$ cat config.mk
export PLATFORM = ihp-sg13g2
export DESIGN_NAME = me_min_select_flat
export DESIGN_NICKNAME = d
export VERILOG_FILES = /design/src/rtl/me_min_select_if.sv /design/src/rtl/me_min_select.sv /design/src/flat_wrapper.sv
export SDC_FILE = /design/constraint.sdc
export NUM_CORES = 1
export LEC_CHECK = 0
export ABC_AREA = 1
export BUFFER_PORTS_ARGS = -buffer_cell sg13g2_buf_2
export CORE_MARGIN = 30
export CORE_UTILIZATION = 55
export DETAILED_ROUTE_END_ITERATION = 8
export HOLD_SLACK_MARGIN = 0.15
export PLACE_DENSITY = 0.84
export SYNTH_ARGS = -nofsm -noshare
export SYNTH_HDL_FRONTEND = slang
export SYNTH_SLANG_ARGS = --single-unit
$ cat constraint.sdc
create_clock -name clock -period 2.1 [get_ports clock]
set_clock_uncertainty 0.2 [all_clocks]
set_input_delay 0.105 -clock clock [delete_from_list [all_inputs] [get_ports clock]]
set_output_delay 0.105 -clock clock [all_outputs]
set_load 0.1 [all_outputs]
$ cat src/rtl/me_min_select_if.sv
// Handshake/result bundle between the PE array bus, the min-select stage and the frame sequencer.
interface me_min_select_if #(
  parameter int NPE    = 16,
  parameter int DIST_W = 16,
  parameter int VEC_W  = 4
);
  logic              compstart;
  logic [NPE-1:0]    peready;
  logic [DIST_W-1:0] dist_in;
  logic [VEC_W-1:0]  vectorx;
  logic [VEC_W-1:0]  vectory;
  logic [DIST_W-1:0] best_dist;
  logic [VEC_W-1:0]  motionx;
  logic [VEC_W-1:0]  motiony;
  logic              busy;
  logic              done;
  logic              err;

  modport master (
    output compstart, peready, dist_in, vectorx, vectory,
    input  best_dist, motionx, motiony, busy, done, err
  );

  modport slave (
    input  compstart, peready, dist_in, vectorx, vectory,
    output best_dist, motionx, motiony, busy, done, err
  );
endinterface

$ cat src/rtl/me_min_select.sv
// Minimum-distortion tracker over one full-search window; reports best motion vector with a done pulse.
// Optional macro ME_TIE_CLOSEST_EN: on equal distortion prefer the candidate with smaller |x|+|y|.
module me_min_select #(
  parameter int NPE      = 16,
  parameter int DIST_W   = 16,
  parameter int VEC_W    = 4,
  parameter int NUM_CAND = 256
) (
  input logic            clock,
  input logic            reset,
  me_min_select_if.slave bus
);
  localparam int CNT_W = $clog2(NUM_CAND) + 1;

  typedef enum logic [1:0] {IDLE, SEARCH, DONE} state_t;

  state_t            state;
  logic [CNT_W-1:0]  count;
  logic              rearm_wait;
  logic              s1_valid;
  logic [DIST_W-1:0] s1_dist;
  logic [VEC_W-1:0]  s1_x;
  logic [VEC_W-1:0]  s1_y;
  logic              onehot;
  logic              multihot;
  logic              accept;
  logic              better;

`ifdef ME_TIE_CLOSEST_EN
  function automatic logic [VEC_W:0] mag(input logic [VEC_W-1:0] v);
    logic [VEC_W:0] e;
    e = {v[VEC_W-1], v};
    return e[VEC_W] ? -e : e;
  endfunction
`endif

  always_comb begin
    onehot   = (bus.peready != '0) && ((bus.peready & (bus.peready - NPE'(1))) == '0);
    multihot = (bus.peready != '0) && !onehot;
    // A falling compstart wins over a same-cycle strobe.
    accept   = onehot && (state == SEARCH) && bus.compstart && (count < CNT_W'(NUM_CAND));
`ifdef ME_TIE_CLOSEST_EN
    better   = (s1_dist < bus.best_dist) ||
               ((s1_dist == bus.best_dist) &&
                (((VEC_W+2)'(mag(s1_x)) + (VEC_W+2)'(mag(s1_y))) <
                 ((VEC_W+2)'(mag(bus.motionx)) + (VEC_W+2)'(mag(bus.motiony)))));
`else
    better   = s1_dist < bus.best_dist;
`endif
  end

  always_ff @(posedge clock) begin
    if (reset) begin
      state         <= IDLE;
      count         <= '0;
      rearm_wait    <= 1'b0;
      s1_valid      <= 1'b0;
      s1_dist       <= '0;
      s1_x          <= '0;
      s1_y          <= '0;
      bus.best_dist <= '1;
      bus.motionx   <= '0;
      bus.motiony   <= '0;
      bus.busy      <= 1'b0;
      bus.done      <= 1'b0;
      bus.err       <= 1'b0;
    end else begin
      s1_valid <= accept;
      if (accept) begin
        s1_dist <= bus.dist_in;
        s1_x    <= bus.vectorx;
        s1_y    <= bus.vectory;
        count   <= count + CNT_W'(1);
      end
      bus.done <= 1'b0;
      // After a completed search, compstart must drop before another start is honoured.
      if (!bus.compstart) rearm_wait <= 1'b0;

      case (state)
        IDLE: begin
          if (bus.compstart && !rearm_wait) begin
            state         <= SEARCH;
            bus.busy      <= 1'b1;
            bus.best_dist <= '1;
            bus.motionx   <= '0;
            bus.motiony   <= '0;
            bus.err       <= 1'b0;
            count         <= '0;
          end
        end
        SEARCH: begin
          if (multihot && bus.compstart) bus.err <= 1'b1;
          if (s1_valid && better) begin
            bus.best_dist <= s1_dist;
            bus.motionx   <= s1_x;
            bus.motiony   <= s1_y;
          end
          if (!bus.compstart) begin
            state    <= IDLE;
            bus.busy <= 1'b0;
          end else if (s1_valid && (count == CNT_W'(NUM_CAND))) begin
            state      <= DONE;
            bus.busy   <= 1'b0;
            bus.done   <= 1'b1;
            rearm_wait <= 1'b1;
          end
        end
        DONE: state <= IDLE;
        default: state <= IDLE;
      endcase
    end
  end
endmodule

$ cat src/flat_wrapper.sv
// flat-port wrapper written by rule: the top's interface ports become plain ports
module me_min_select_flat 
#(
  parameter int NPE      = 16,
  parameter int DIST_W   = 16,
  parameter int VEC_W    = 4,
  parameter int NUM_CAND = 256
)
  (clock, reset, bus_compstart, bus_peready, bus_dist_in, bus_vectorx, bus_vectory, bus_best_dist, bus_motionx, bus_motiony, bus_busy, bus_done, bus_err);
  me_min_select_if #(.NPE(NPE), .DIST_W(DIST_W), .VEC_W(VEC_W)) bus_i ();
  input logic clock;
  input logic reset;
  input wire logic [$bits(bus_i.compstart)-1:0] bus_compstart;
  input wire logic [$bits(bus_i.peready)-1:0] bus_peready;
  input wire logic [$bits(bus_i.dist_in)-1:0] bus_dist_in;
  input wire logic [$bits(bus_i.vectorx)-1:0] bus_vectorx;
  input wire logic [$bits(bus_i.vectory)-1:0] bus_vectory;
  output wire logic [$bits(bus_i.best_dist)-1:0] bus_best_dist;
  output wire logic [$bits(bus_i.motionx)-1:0] bus_motionx;
  output wire logic [$bits(bus_i.motiony)-1:0] bus_motiony;
  output wire logic [$bits(bus_i.busy)-1:0] bus_busy;
  output wire logic [$bits(bus_i.done)-1:0] bus_done;
  output wire logic [$bits(bus_i.err)-1:0] bus_err;
  assign bus_i.compstart = bus_compstart;
  assign bus_i.peready = bus_peready;
  assign bus_i.dist_in = bus_dist_in;
  assign bus_i.vectorx = bus_vectorx;
  assign bus_i.vectory = bus_vectory;
  assign bus_best_dist = bus_i.best_dist;
  assign bus_motionx = bus_i.motionx;
  assign bus_motiony = bus_i.motiony;
  assign bus_busy = bus_i.busy;
  assign bus_done = bus_i.done;
  assign bus_err = bus_i.err;
  me_min_select #(.NPE(NPE), .DIST_W(DIST_W), .VEC_W(VEC_W), .NUM_CAND(NUM_CAND)) u_core (.clock(clock), .reset(reset), .bus(bus_i));
endmodule
==> results of run 1 <==
routing by layer:
| layer | vias up | GRT usage, % | wire length (um) |
|---|---|---|---|
| Metal1 | 1847 | - | - |
| Metal2 | 2068 | 26.5 | 10300 |
| Metal3 | 428 | 12.0 | 7420 |
| Metal4 | 6 | 0.835 | 3270 |
| Metal5 | - | 0 | 24 |
flip-flops by register name (all words and copies together) (netlist names), 2 cells and up:
register,count
u_core.bus.best_dist,16
u_core.s1_dist,16
u_core.count,9
u_core.bus.motionx,4
u_core.bus.motiony,4
u_core.s1_x,4
u_core.s1_y,4
u_core.state,2
metrics by stage:
stage	std cells	hold slack, ps	area, um^2	TNS [ps]
floorplan	455	4.44	6290	0
global placement	538	70.5	7030	0
detailed placement	538	73.5	7030	0
CTS	652	153	9010	0
global route	662	155	9260	-3310
finish	662	149	9260	-465
cell type report:
| type | count | area [um^2] |
|---|---|---|
| clock buffer | 17 | 392 |
| sequential | 64 | 3140 |
| inverter | 67 | 379 |
| tie | 64 | 464 |
| multi-input combinational | 243 | 2230 |
| fill | 267 | 1220 |
| timing repair buffer | 207 | 2660 |
repair_timing:
item | 4_1_cts | 5_1_grt
resized for setup | 0 | 33
endpoints found under the hold margin | 62 | 0
setup buffers | 0 | 10
hold buffers | 97 | 0
endpoints found under the setup margin | 0 | 49
cell families after synthesis:
kind of cell,Yosys count,share of synthesized area (%)
and+or+nand+nor,133,19.9
AOI/OAI and AO/OA,109,17.6
buffers and inverters,84,8.36
DFF,64,53.7
xor gates and xnor gates,1,0.249
other,1,0.124
power groups by stage:
stage | combinational, mW | clock, mW | sequential [mW]
finish | 0.611 | 0.937 | 1.73
CTS | 0.542 | 0.906 | 1.73
global route | 0.641 | 0.982 | 1.74
floorplan | 0.146 | 0 | 1.93
detailed placement | 0.467 | 0 | 1.75
global placement | 0.457 | 0 | 1.74
worst max-delay path by stage:
stage | from | endpoint | slack, ps | depth (start not counted)
after floorplan | u_core.bus.best_dist[0]$_SDFFE_PP1P_ | u_core.bus.motionx[3]$_SDFFE_PP0P_ | 110 | 17
after global placement | bus_peready[0] | u_core.count[8]$_SDFF_PP0_ | 160 | 14
after detailed placement | bus_peready[0] | u_core.count[8]$_SDFF_PP0_ | 10 | 14
after CTS | u_core.s1_dist[5]$_SDFFE_PP0P_ | u_core.bus.motionx[0]$_SDFFE_PP0P_ | 20 | 15
after global routing | bus_peready[0] | u_core.count[2]$_SDFF_PP0_ | -180 | 16
final | bus_peready[0] | u_core.count[2]$_SDFF_PP0_ | -80 | 16
Yosys cell counts:
library cell and number:
a21oi_1 33, a21oi_2 1, a221oi_1 1, a22oi_1 17
buf_1 17, dfrbpq_1 64, inv_1 67, nand2_1 23
nand2_2 1, nand2b_1 4, nand3_1 42, nand3b_1 1
nand4_1 4, nor2_1 31, nor2_2 3, nor2b_1 4
nor3_1 13, nor3_2 2, nor4_1 4, nor4_2 1
o21ai_1 57, tiehi 1, xnor2_1 1
worst max-delay path, stage by stage:
cell and delay [ps]:
buf_2 80, nor2_2 90, nand4_1 110, buf_4 110, nor4_2 170, nand3_1 200
a21oi_2 110, nand3_1 120, buf_4 120, nor3_2 90, dlygate4sd3_1 410, buf_1 120
nand2_1 120, inv_1 70, nor2_1 40, nor3_1 100
==> metrics, run 1 <==
Final Core Density 88.4%; largest net degree at the start of global routing 17; most frequent cells in the layout dlygate4sd3_1 (96), buf_2 (75), tiehi (64), inv_1 (63), dfrbpq_1 (63); full die area 26600 um^2; DRT iter0 DRCs 539; number of global-route vias before repair 3909; # DRC 0; fin nets 707; syn_area_per_cell 14.9 um^2; CORE AREA 10500 um^2; CTS buffer count 17; CTS root buf buf_4; initial antenna violation count 0; Max-Cap Viols 0; sequential power share 52.8%; power share of the clock group 28.5%; leak pwr 181 nW; pre-CTS worst setup slack 14.5 ps; Design Power 3.28 mW; # port buffers 69; Cells after Synth 392; post-synth top area share 53.7%; Crit. End Element flip-flop; total gr overflow 0; GPL Wtd Cong 0.508; r2r setup slk -50 ps; Final Hold Viols 0; CP Launch Type input pin; Vias/cell 6.57; Initial Util 55.7%; Ant. Diodes 0; Critical Path AT 2170 ps; Vias 4349; area grow syn2layout 58.7%; final wirelength 21000 um; worst r2r path cells 12; Gate power share 18.6%; Die X 163 um; top cells by area, synth dfrbpq_1 (54%), o21ai_1 (8.9%), nand3_1 (6.5%); number of synthesized register bits 64; first-pass GRT wire length 27900 um; sw frac 24.7%; most common cell after layout, fill and taps aside dlygate4sd3_1; Routed Antenna Nets 0; fin crit share 104%; Max Fclk 459 MHz; slew margin rel. 89.5%; P_sw 0.811 mW; drt first pass iters 5; Syn Std Cell Area 5840 um^2; failing checks max-fanout violations, negative setup slack; required time of the critical path 2090 ps; FP Rows 27; crit path time final 2180 ps; Synth warnings 1; well tap count 0; CP Max Fanout 4; Netlist cell types 23; Critical R2R Launch u_core.s1_dist[14]$_SDFFE_PP0P_; # H-tree levels 4; Final WS setup -79.3 ps; Avg WL per Cell 31.8 um; worst skew pair latency 330 ps; RR Endpoint u_core.bus.motionx[3]$_SDFFE_PP0P_; Ports 70; die height 163 um; hold_sp u_core.s1_dist[10]$_SDFFE_PP0P_; maximum vdd drop 2.46 mV; Max Buffers Root-to-Sink 2; max-fanout violation count 1; GRT Util Overall 9.38%; Worst Tran Pin Value 263 ps; Reg clk slew, reported paths 30 ps; register area share after synthesis 53.7%; Power Dens Cells 354 nW/um^2; Final setup viols 16; CTS tree done; status finished with violations; WHS Path Cells 2; Pint 2.47 mW; post-DP HPWL 10300 um; TritonCTS Sinks 64; CP Class input pin to flip-flop; Hold Path Sink u_core.s1_dist[10]$_SDFFE_PP0P_; share of cells above drive strength 1 18.4%; Final Max Tran Viols 0; worst hold-check path type flip-flop to flip-flop; post-synth top area cell dfrbpq_1
No activity file was read; power rests on OpenSTA's default activity.
==> run 2, diff against run 1 <==
==> constraint.sdc (replaced) <==
create_clock -name clock -period 2.1 [get_ports clock]
set_clock_uncertainty 0.2 [all_clocks]
set_input_delay 0.63 -clock clock [delete_from_list [all_inputs] [get_ports clock]]
set_output_delay 0.63 -clock clock [all_outputs]
set_load 0.1 [all_outputs]
==> run 2 against run 1 <==
The flow still finishes with violations (max-fanout violations, negative setup slack). Setup slack about the same. Clock power fell by 3.3%. Final cell count is 7.1% lower. Combinational power down 18%. Critical path type unchanged. Global-route usage decreased by 1.7 points. Worst hold slack better by 2.1 ps. Clock-buffer cell count unchanged. Power down 4.4%. First-iteration DRC count is 36% lower. Largest cell class unchanged. Sequential power hardly changed. Sequential cell count stayed put. Design area decreased by 9.9%.
==> metrics, run 2 (same netlist as run 1, synthesis figures left out) <==
die height 163 um; Worst Setup EP u_core.count[7]$_SDFF_PP0_; final wirelength 15200 um; Power Dens Cells 376 nW/um^2; # port buffers 69; share of cells above drive strength 1 19.5%; Ports 70; GRT Util Overall 7.64%; fin nets 660; r2r setup slk 120 ps; Critical Path AT 2190 ps; status finished with violations; CTS root buf buf_4; fin crit share 104%; # DRC 0; Critical R2R Launch u_core.count[8]$_SDFF_PP0_; max-fanout violation count 1; DRT iter0 DRCs 346; CTS buffer count 17; Initial Util 55.7%; CP startpoint bus_peready[3]; power share of the clock group 28.9%; worst hold-check path type flip-flop to flip-flop; Avg WL per Cell 24.8 um; area grow syn2layout 43.1%; RSZ-0062 raised after global routing yes; slew margin rel. 90.8%; Vias 3614; maximum vdd drop 3.70 mV; sequential power share 55.1%; Max Fclk 459 MHz; required time of the critical path 2110 ps; Setup Total Neg Slack -224 ps; Reg clk slew, reported paths 30 ps; crit path time final 2180 ps; worst skew pair latency 340 ps; CP Launch Type input pin; final non-filler cell total 615; CP Max Fanout 4; Vias/cell 5.88; post-DP HPWL 10600 um; well tap count 0; TritonCTS Sinks 64; Routed Antenna Nets 0; Worst Tran Pin Value 230 ps; most common cell after layout, fill and taps aside buf_2; Final Hold Viols 0; Final WS setup -79.2 ps; initial antenna violation count 0; FP Rows 27; Inst Count DP 561; first-pass GRT wire length 22400 um; Crit. End Element flip-flop; drt first pass iters 4; P_sw 0.735 mW; Ant. Diodes 0; Metal4 wire length 1470 um; CORE AREA 10500 um^2; leak pwr 203 nW; Max-Cap Viols 0; # H-tree levels 4; Die X 163 um; Final Max Tran Viols 0; CTS tree done; Max Buffers Root-to-Sink 2; total gr overflow 0; sw frac 23.4%; CP Class input pin to flip-flop; full die area 26600 um^2; Pint 2.40 mW; Gate power share 16.0%; worst r2r path cells 10; GPL Wtd Cong 0.499; length of routed wiring on Metal2 8670 um; number of global-route vias before repair 3271; RR Endpoint u_core.bus.motionx[3]$_SDFFE_PP0P_; largest net degree at the start of global routing 17; Final setup viols 4; most frequent cells in the layout buf_2 (75), inv_1 (65), dfrbpq_1 (64), tiehi (64), o21ai_1 (57); failing checks max-fanout violations, negative setup slack; WL Metal3 5090 um; Regs by FF count u_core.bus.best_dist (16), u_core.s1_dist (16), u_core.count (9)
run 2: cell count changes in the layout (fill, tap and decap cells not counted), sizes merged:
cell,previous run,this run
buf,127,145
dlygate4sd2,1,0
dlygate4sd3,96,32
run 2: routing by layer:
layer	part of all wire [%]	track usage [%]
Metal5	0.059	0
Metal4	9.6	0.750
Metal3	33	9.10
Metal2	57	22.3
run 2: how the worst min path moves through the flow:
stage                                     from                         endpoint  depth (start not counted)
2_1_floorplan     u_core.rearm_wait$_SDFF_PP0_     u_core.rearm_wait$_SDFF_PP0_                          2
3_3_place_gp      u_core.rearm_wait$_SDFF_PP0_     u_core.rearm_wait$_SDFF_PP0_                          2
3_5_place_dp        u_core.count[8]$_SDFF_PP0_       u_core.count[8]$_SDFF_PP0_                          2
4_1_cts        u_core.s1_dist[15]$_SDFFE_PP0P_  u_core.s1_dist[15]$_SDFFE_PP0P_                          2
5_1_grt            u_core.bus.err$_SDFFE_PP0P_      u_core.bus.err$_SDFFE_PP0P_                          2
6_report           u_core.s1_y[1]$_SDFFE_PP0P_      u_core.s1_y[1]$_SDFFE_PP0P_                          2
run 2: metrics by stage:
step	util [%]	total power, mW	area, um^2	hold WS [ps]	setup WS, ps
after floorplan	-	2.08	6300	81.6	-229
after global placement	69.2	2.20	7260	96.9	-193
after detailed placement	69.2	2.22	7260	101	-283
after CTS	78.0	3.12	8170	150	40.4
after global routing	79.6	3.23	8350	168	-178
final	79.6	3.14	8350	151	-79.2
run 2: critical path, stage by stage:
cell and delay [ps]:
buf_2 60, inv_1 40, nand4_1 110, buf_2 120, nor4_2 140, nand4_1 180, nand2_1 70, nand3_1 120
nor3_2 100, nand4_1 210, nor3_2 160, nand3_1 140, nand2_1 70, nor2_1 50
run 2: area by class of cell:
| cell class | count | area (um^2) |
|---|---|---|
| Timing Repair Buffer | 160 | 1730 |
| Multi-Input combinational cell | 243 | 2260 |
| Clock buffer | 17 | 392 |
| Inverter | 67 | 372 |
| Fill cell | 394 | 2130 |
| Sequential cell | 64 | 3140 |
| Tie cell | 64 | 464 |
run 2: timing repair:
| action | 4_1_cts | 5_1_grt |
|---|---|---|
| setup buffers | 0 | 8 |
| endpoints found under the setup margin | 0 | 52 |
| endpoints found under the hold margin | 29 | 0 |
| gates resized for setup | 0 | 23 |
| hold buffers | 32 | 0 |
run 2: power groups by stage:
| stage | Combinational, mW | Sequential [mW] | Clock [mW] |
|---|---|---|---|
| after floorplan | 0.146 | 1.93 | 0 |
| after global placement | 0.461 | 1.74 | 0 |
| after detailed placement | 0.473 | 1.75 | 0 |
| after CTS | 0.485 | 1.73 | 0.910 |
| after global routing | 0.533 | 1.73 | 0.964 |
| final | 0.501 | 1.73 | 0.906 |
==> run 3, diff against run 2 <==
--- a/config.mk
+++ b/config.mk
@@ -12,6 +12,7 @@
 export DETAILED_ROUTE_END_ITERATION = 8
 export HOLD_SLACK_MARGIN = 0.15
 export PLACE_DENSITY = 0.84
+export REMOVE_ABC_BUFFERS = 1
 export SYNTH_ARGS = -nofsm -noshare
 export SYNTH_HDL_FRONTEND = slang
 export SYNTH_SLANG_ARGS = --single-unit
==> run 3 against run 2 <==
The run still ends with max-fanout violations, negative setup slack unresolved. Critical path depth grew 4. Sequential share of layout area decreased by 0.44 points. Maximum frequency decreased by 2.1%. First-iteration DRC count down 15%. Clock power barely moved. Setup slack got worse by 46 ps. Design area increased by 1.2%. Register-to-register slack worse by 110 ps. Critical path type unchanged. Critical endpoint unchanged. Largest power group unchanged. Highest routed layer unchanged.
==> metrics, run 3 (same netlist as run 1, synthesis figures left out) <==
status finished with violations; failing checks max-fanout violations, negative setup slack; drt first pass iters 5; FF/Latch Area 3140 um^2; Critical Path Stages 18; CTS root buf buf_4; RSZ-0062 raised after global routing yes; Buf/Inv on CP 5; Worst Setup EP u_core.count[7]$_SDFF_PP0_; Reg clk slew, reported paths 30 ps; leak pwr 200 nW; TritonCTS Sinks 64; worst hold-check path type flip-flop to flip-flop; GPL Wtd Cong 0.502; CP Launch Type input pin; FP Rows 27; Ant. Diodes 0; placed cell area 7250 um^2; Vias 3658; CP delay by family, top simple AND/OR/NAND/NOR gates; Initial Util 55.7%; Max Buffers Root-to-Sink 2; Max-Cap Viols 0; CP Class input pin to flip-flop; Ports 70; CP startpoint bus_peready[2]; # port buffers 69; final wirelength 15400 um; fin nets 669; slew margin rel. 90.1%; CTS buffer count 17; area grow syn2layout 44.8%; max-fanout violation count 1; number of global-route vias before repair 3372; length of routed wiring on Metal2 8670 um; crit path time final 2230 ps; RR Endpoint u_core.bus.motiony[3]$_SDFFE_PP0P_; most frequent cells in the layout buf_2 (77), inv_1 (65), dfrbpq_1 (64), tiehi (64), o21ai_1 (57); worst r2r path cells 10; GRT Util Overall 7.49%; Critical Path AT 2250 ps; WL Metal3 5560 um; Routed Antenna Nets 0; r2r setup slk 10 ps; maximum vdd drop 3.73 mV; well tap count 0; fill cell count 384; Vias/cell 5.86; fin crit share 106%; Slowest-stage cell, CP nand4_1; CP Max Fanout 3; worst skew pair latency 340 ps; total gr overflow 0; full die area 26600 um^2; Critical R2R Launch u_core.count[8]$_SDFF_PP0_; initial antenna violation count 0; multi-input combinational cell area 2250 um^2; Crit. End Element flip-flop; most common cell after layout, fill and taps aside buf_2; # DRC 0; Max Fclk 449 MHz; share of cells above drive strength 1 19.2%; Regs by FF count u_core.bus.best_dist (16), u_core.s1_dist (16), u_core.count (9); largest net degree at the start of global routing 17; Worst Tran Pin Value 247 ps; Final setup viols 29; Die X 163 um; DRT iter0 DRCs 295; Final WS setup -126 ps; die height 163 um; post-DP HPWL 10500 um; required time of the critical path 2120 ps; Final Max Tran Viols 0; Final Hold Viols 0; Avg WL per Cell 24.7 um; crit path cell chain buf_2 -> inv_1 -> nand4_1 -> buf_2 -> buf_1 -> nor2_2 -> nor2b_1 -> nor2_1 -> nand2_2 -> a21oi_2 -> nand3_1 -> nor3_2 -> nand4_1 -> buf_2 -> nor3_2 -> nand3_1 -> nand2_1 -> nor2_2; Setup Total Neg Slack -1040 ps; Finished Cell Area 8450 um^2; Metal4 wire length 1180 um; Power Dens Cells 373 nW/um^2; first-pass GRT wire length 22100 um; max incr delay on CP 160 ps; CTS tree done; most used cell, CP buf_2; # H-tree levels 4; CORE AREA 10500 um^2
## run 3: changes by cell type in the layout (fill, tap and decap cells not counted)
cell and change:
buf_1 +5, dlygate4sd3_1 +3, a21oi_1 +2, a21oi_2 -2
buf_2 +2, buf_16 +1, buf_4 -1, buf_8 -1
inv_2 +1, inv_4 -1, nor2_1 -1, nor2_2 +1
## run 3: final cells by class
cell class / instances / area share, %
Clock buffer: 17 / 4.64
Timing Repair Buffer: 169 / 21.8
Sequential cell: 64 / 37.1
Tie cell: 64 / 5.50
Multi-Input combinational cell: 243 / 26.6
Inverter: 67 / 4.36
## run 3: worst min-delay path by stage
stage	startpoint	endpoint	slack, ps	cells past startpoint
2_1_floorplan	u_core.rearm_wait$_SDFF_PP0_	u_core.rearm_wait$_SDFF_PP0_	80	2
3_3_place_gp	u_core.count[5]$_SDFF_PP0_	u_core.count[5]$_SDFF_PP0_	100	2
3_5_place_dp	u_core.bus.motionx[0]$_SDFFE_PP0P_	u_core.bus.motionx[0]$_SDFFE_PP0P_	100	2
4_1_cts	u_core.s1_y[2]$_SDFFE_PP0P_	u_core.s1_y[2]$_SDFFE_PP0P_	150	2
5_1_grt	u_core.s1_dist[5]$_SDFFE_PP0P_	u_core.bus.best_dist[5]$_SDFFE_PP1P_	170	2
6_report	u_core.bus.best_dist[10]$_SDFFE_PP1P_	u_core.bus.best_dist[10]$_SDFFE_PP1P_	150	2
## run 3: what timing repair did
action | CTS | global route
hold endpoints to repair | 29 | 0
hold buffers | 35 | 0
setup endpoints to repair | 0 | 38
gates resized for setup | 0 | 26
setup buffers | 0 | 10
## run 3: power breakdown
part           internal, mW  switching (mW)
registers              1.70          0.0320
logic                 0.139           0.373
clock network         0.574           0.336
## run 3: worst reg2reg max path: stages (launching register included)
cell           delay, ps
dfrbpq_1             200
dlygate4sd3_1        390
nand4_1              220
nand2_1              120
nand3b_1             140
nor2_1               110
inv_1                 70
buf_2                130
buf_1                180
a22oi_1              150
nor2_1                70
## run 3: routing by layer
layer | global-route usage (%) | share of wire [%]
Metal2 | 21.4 | 56
Metal3 | 9.82 | 36
Metal4 | 0.0852 | 7.6
Metal5 | 0 | 0.12
## run 3: through the flow
stage          power, mW  util [%]  worst slack, ps  std cells  hold WS (ps)
2_1_floorplan       2.07         -             -518        438          81.6
3_3_place_gp        2.21      69.2             -245        563          96.6
3_5_place_dp        2.22      69.2             -342        563           102
4_1_cts             3.14      78.4             15.1        615           151
5_1_grt             3.25      80.6             -251        624           173
6_report            3.15      80.6             -126        624           154
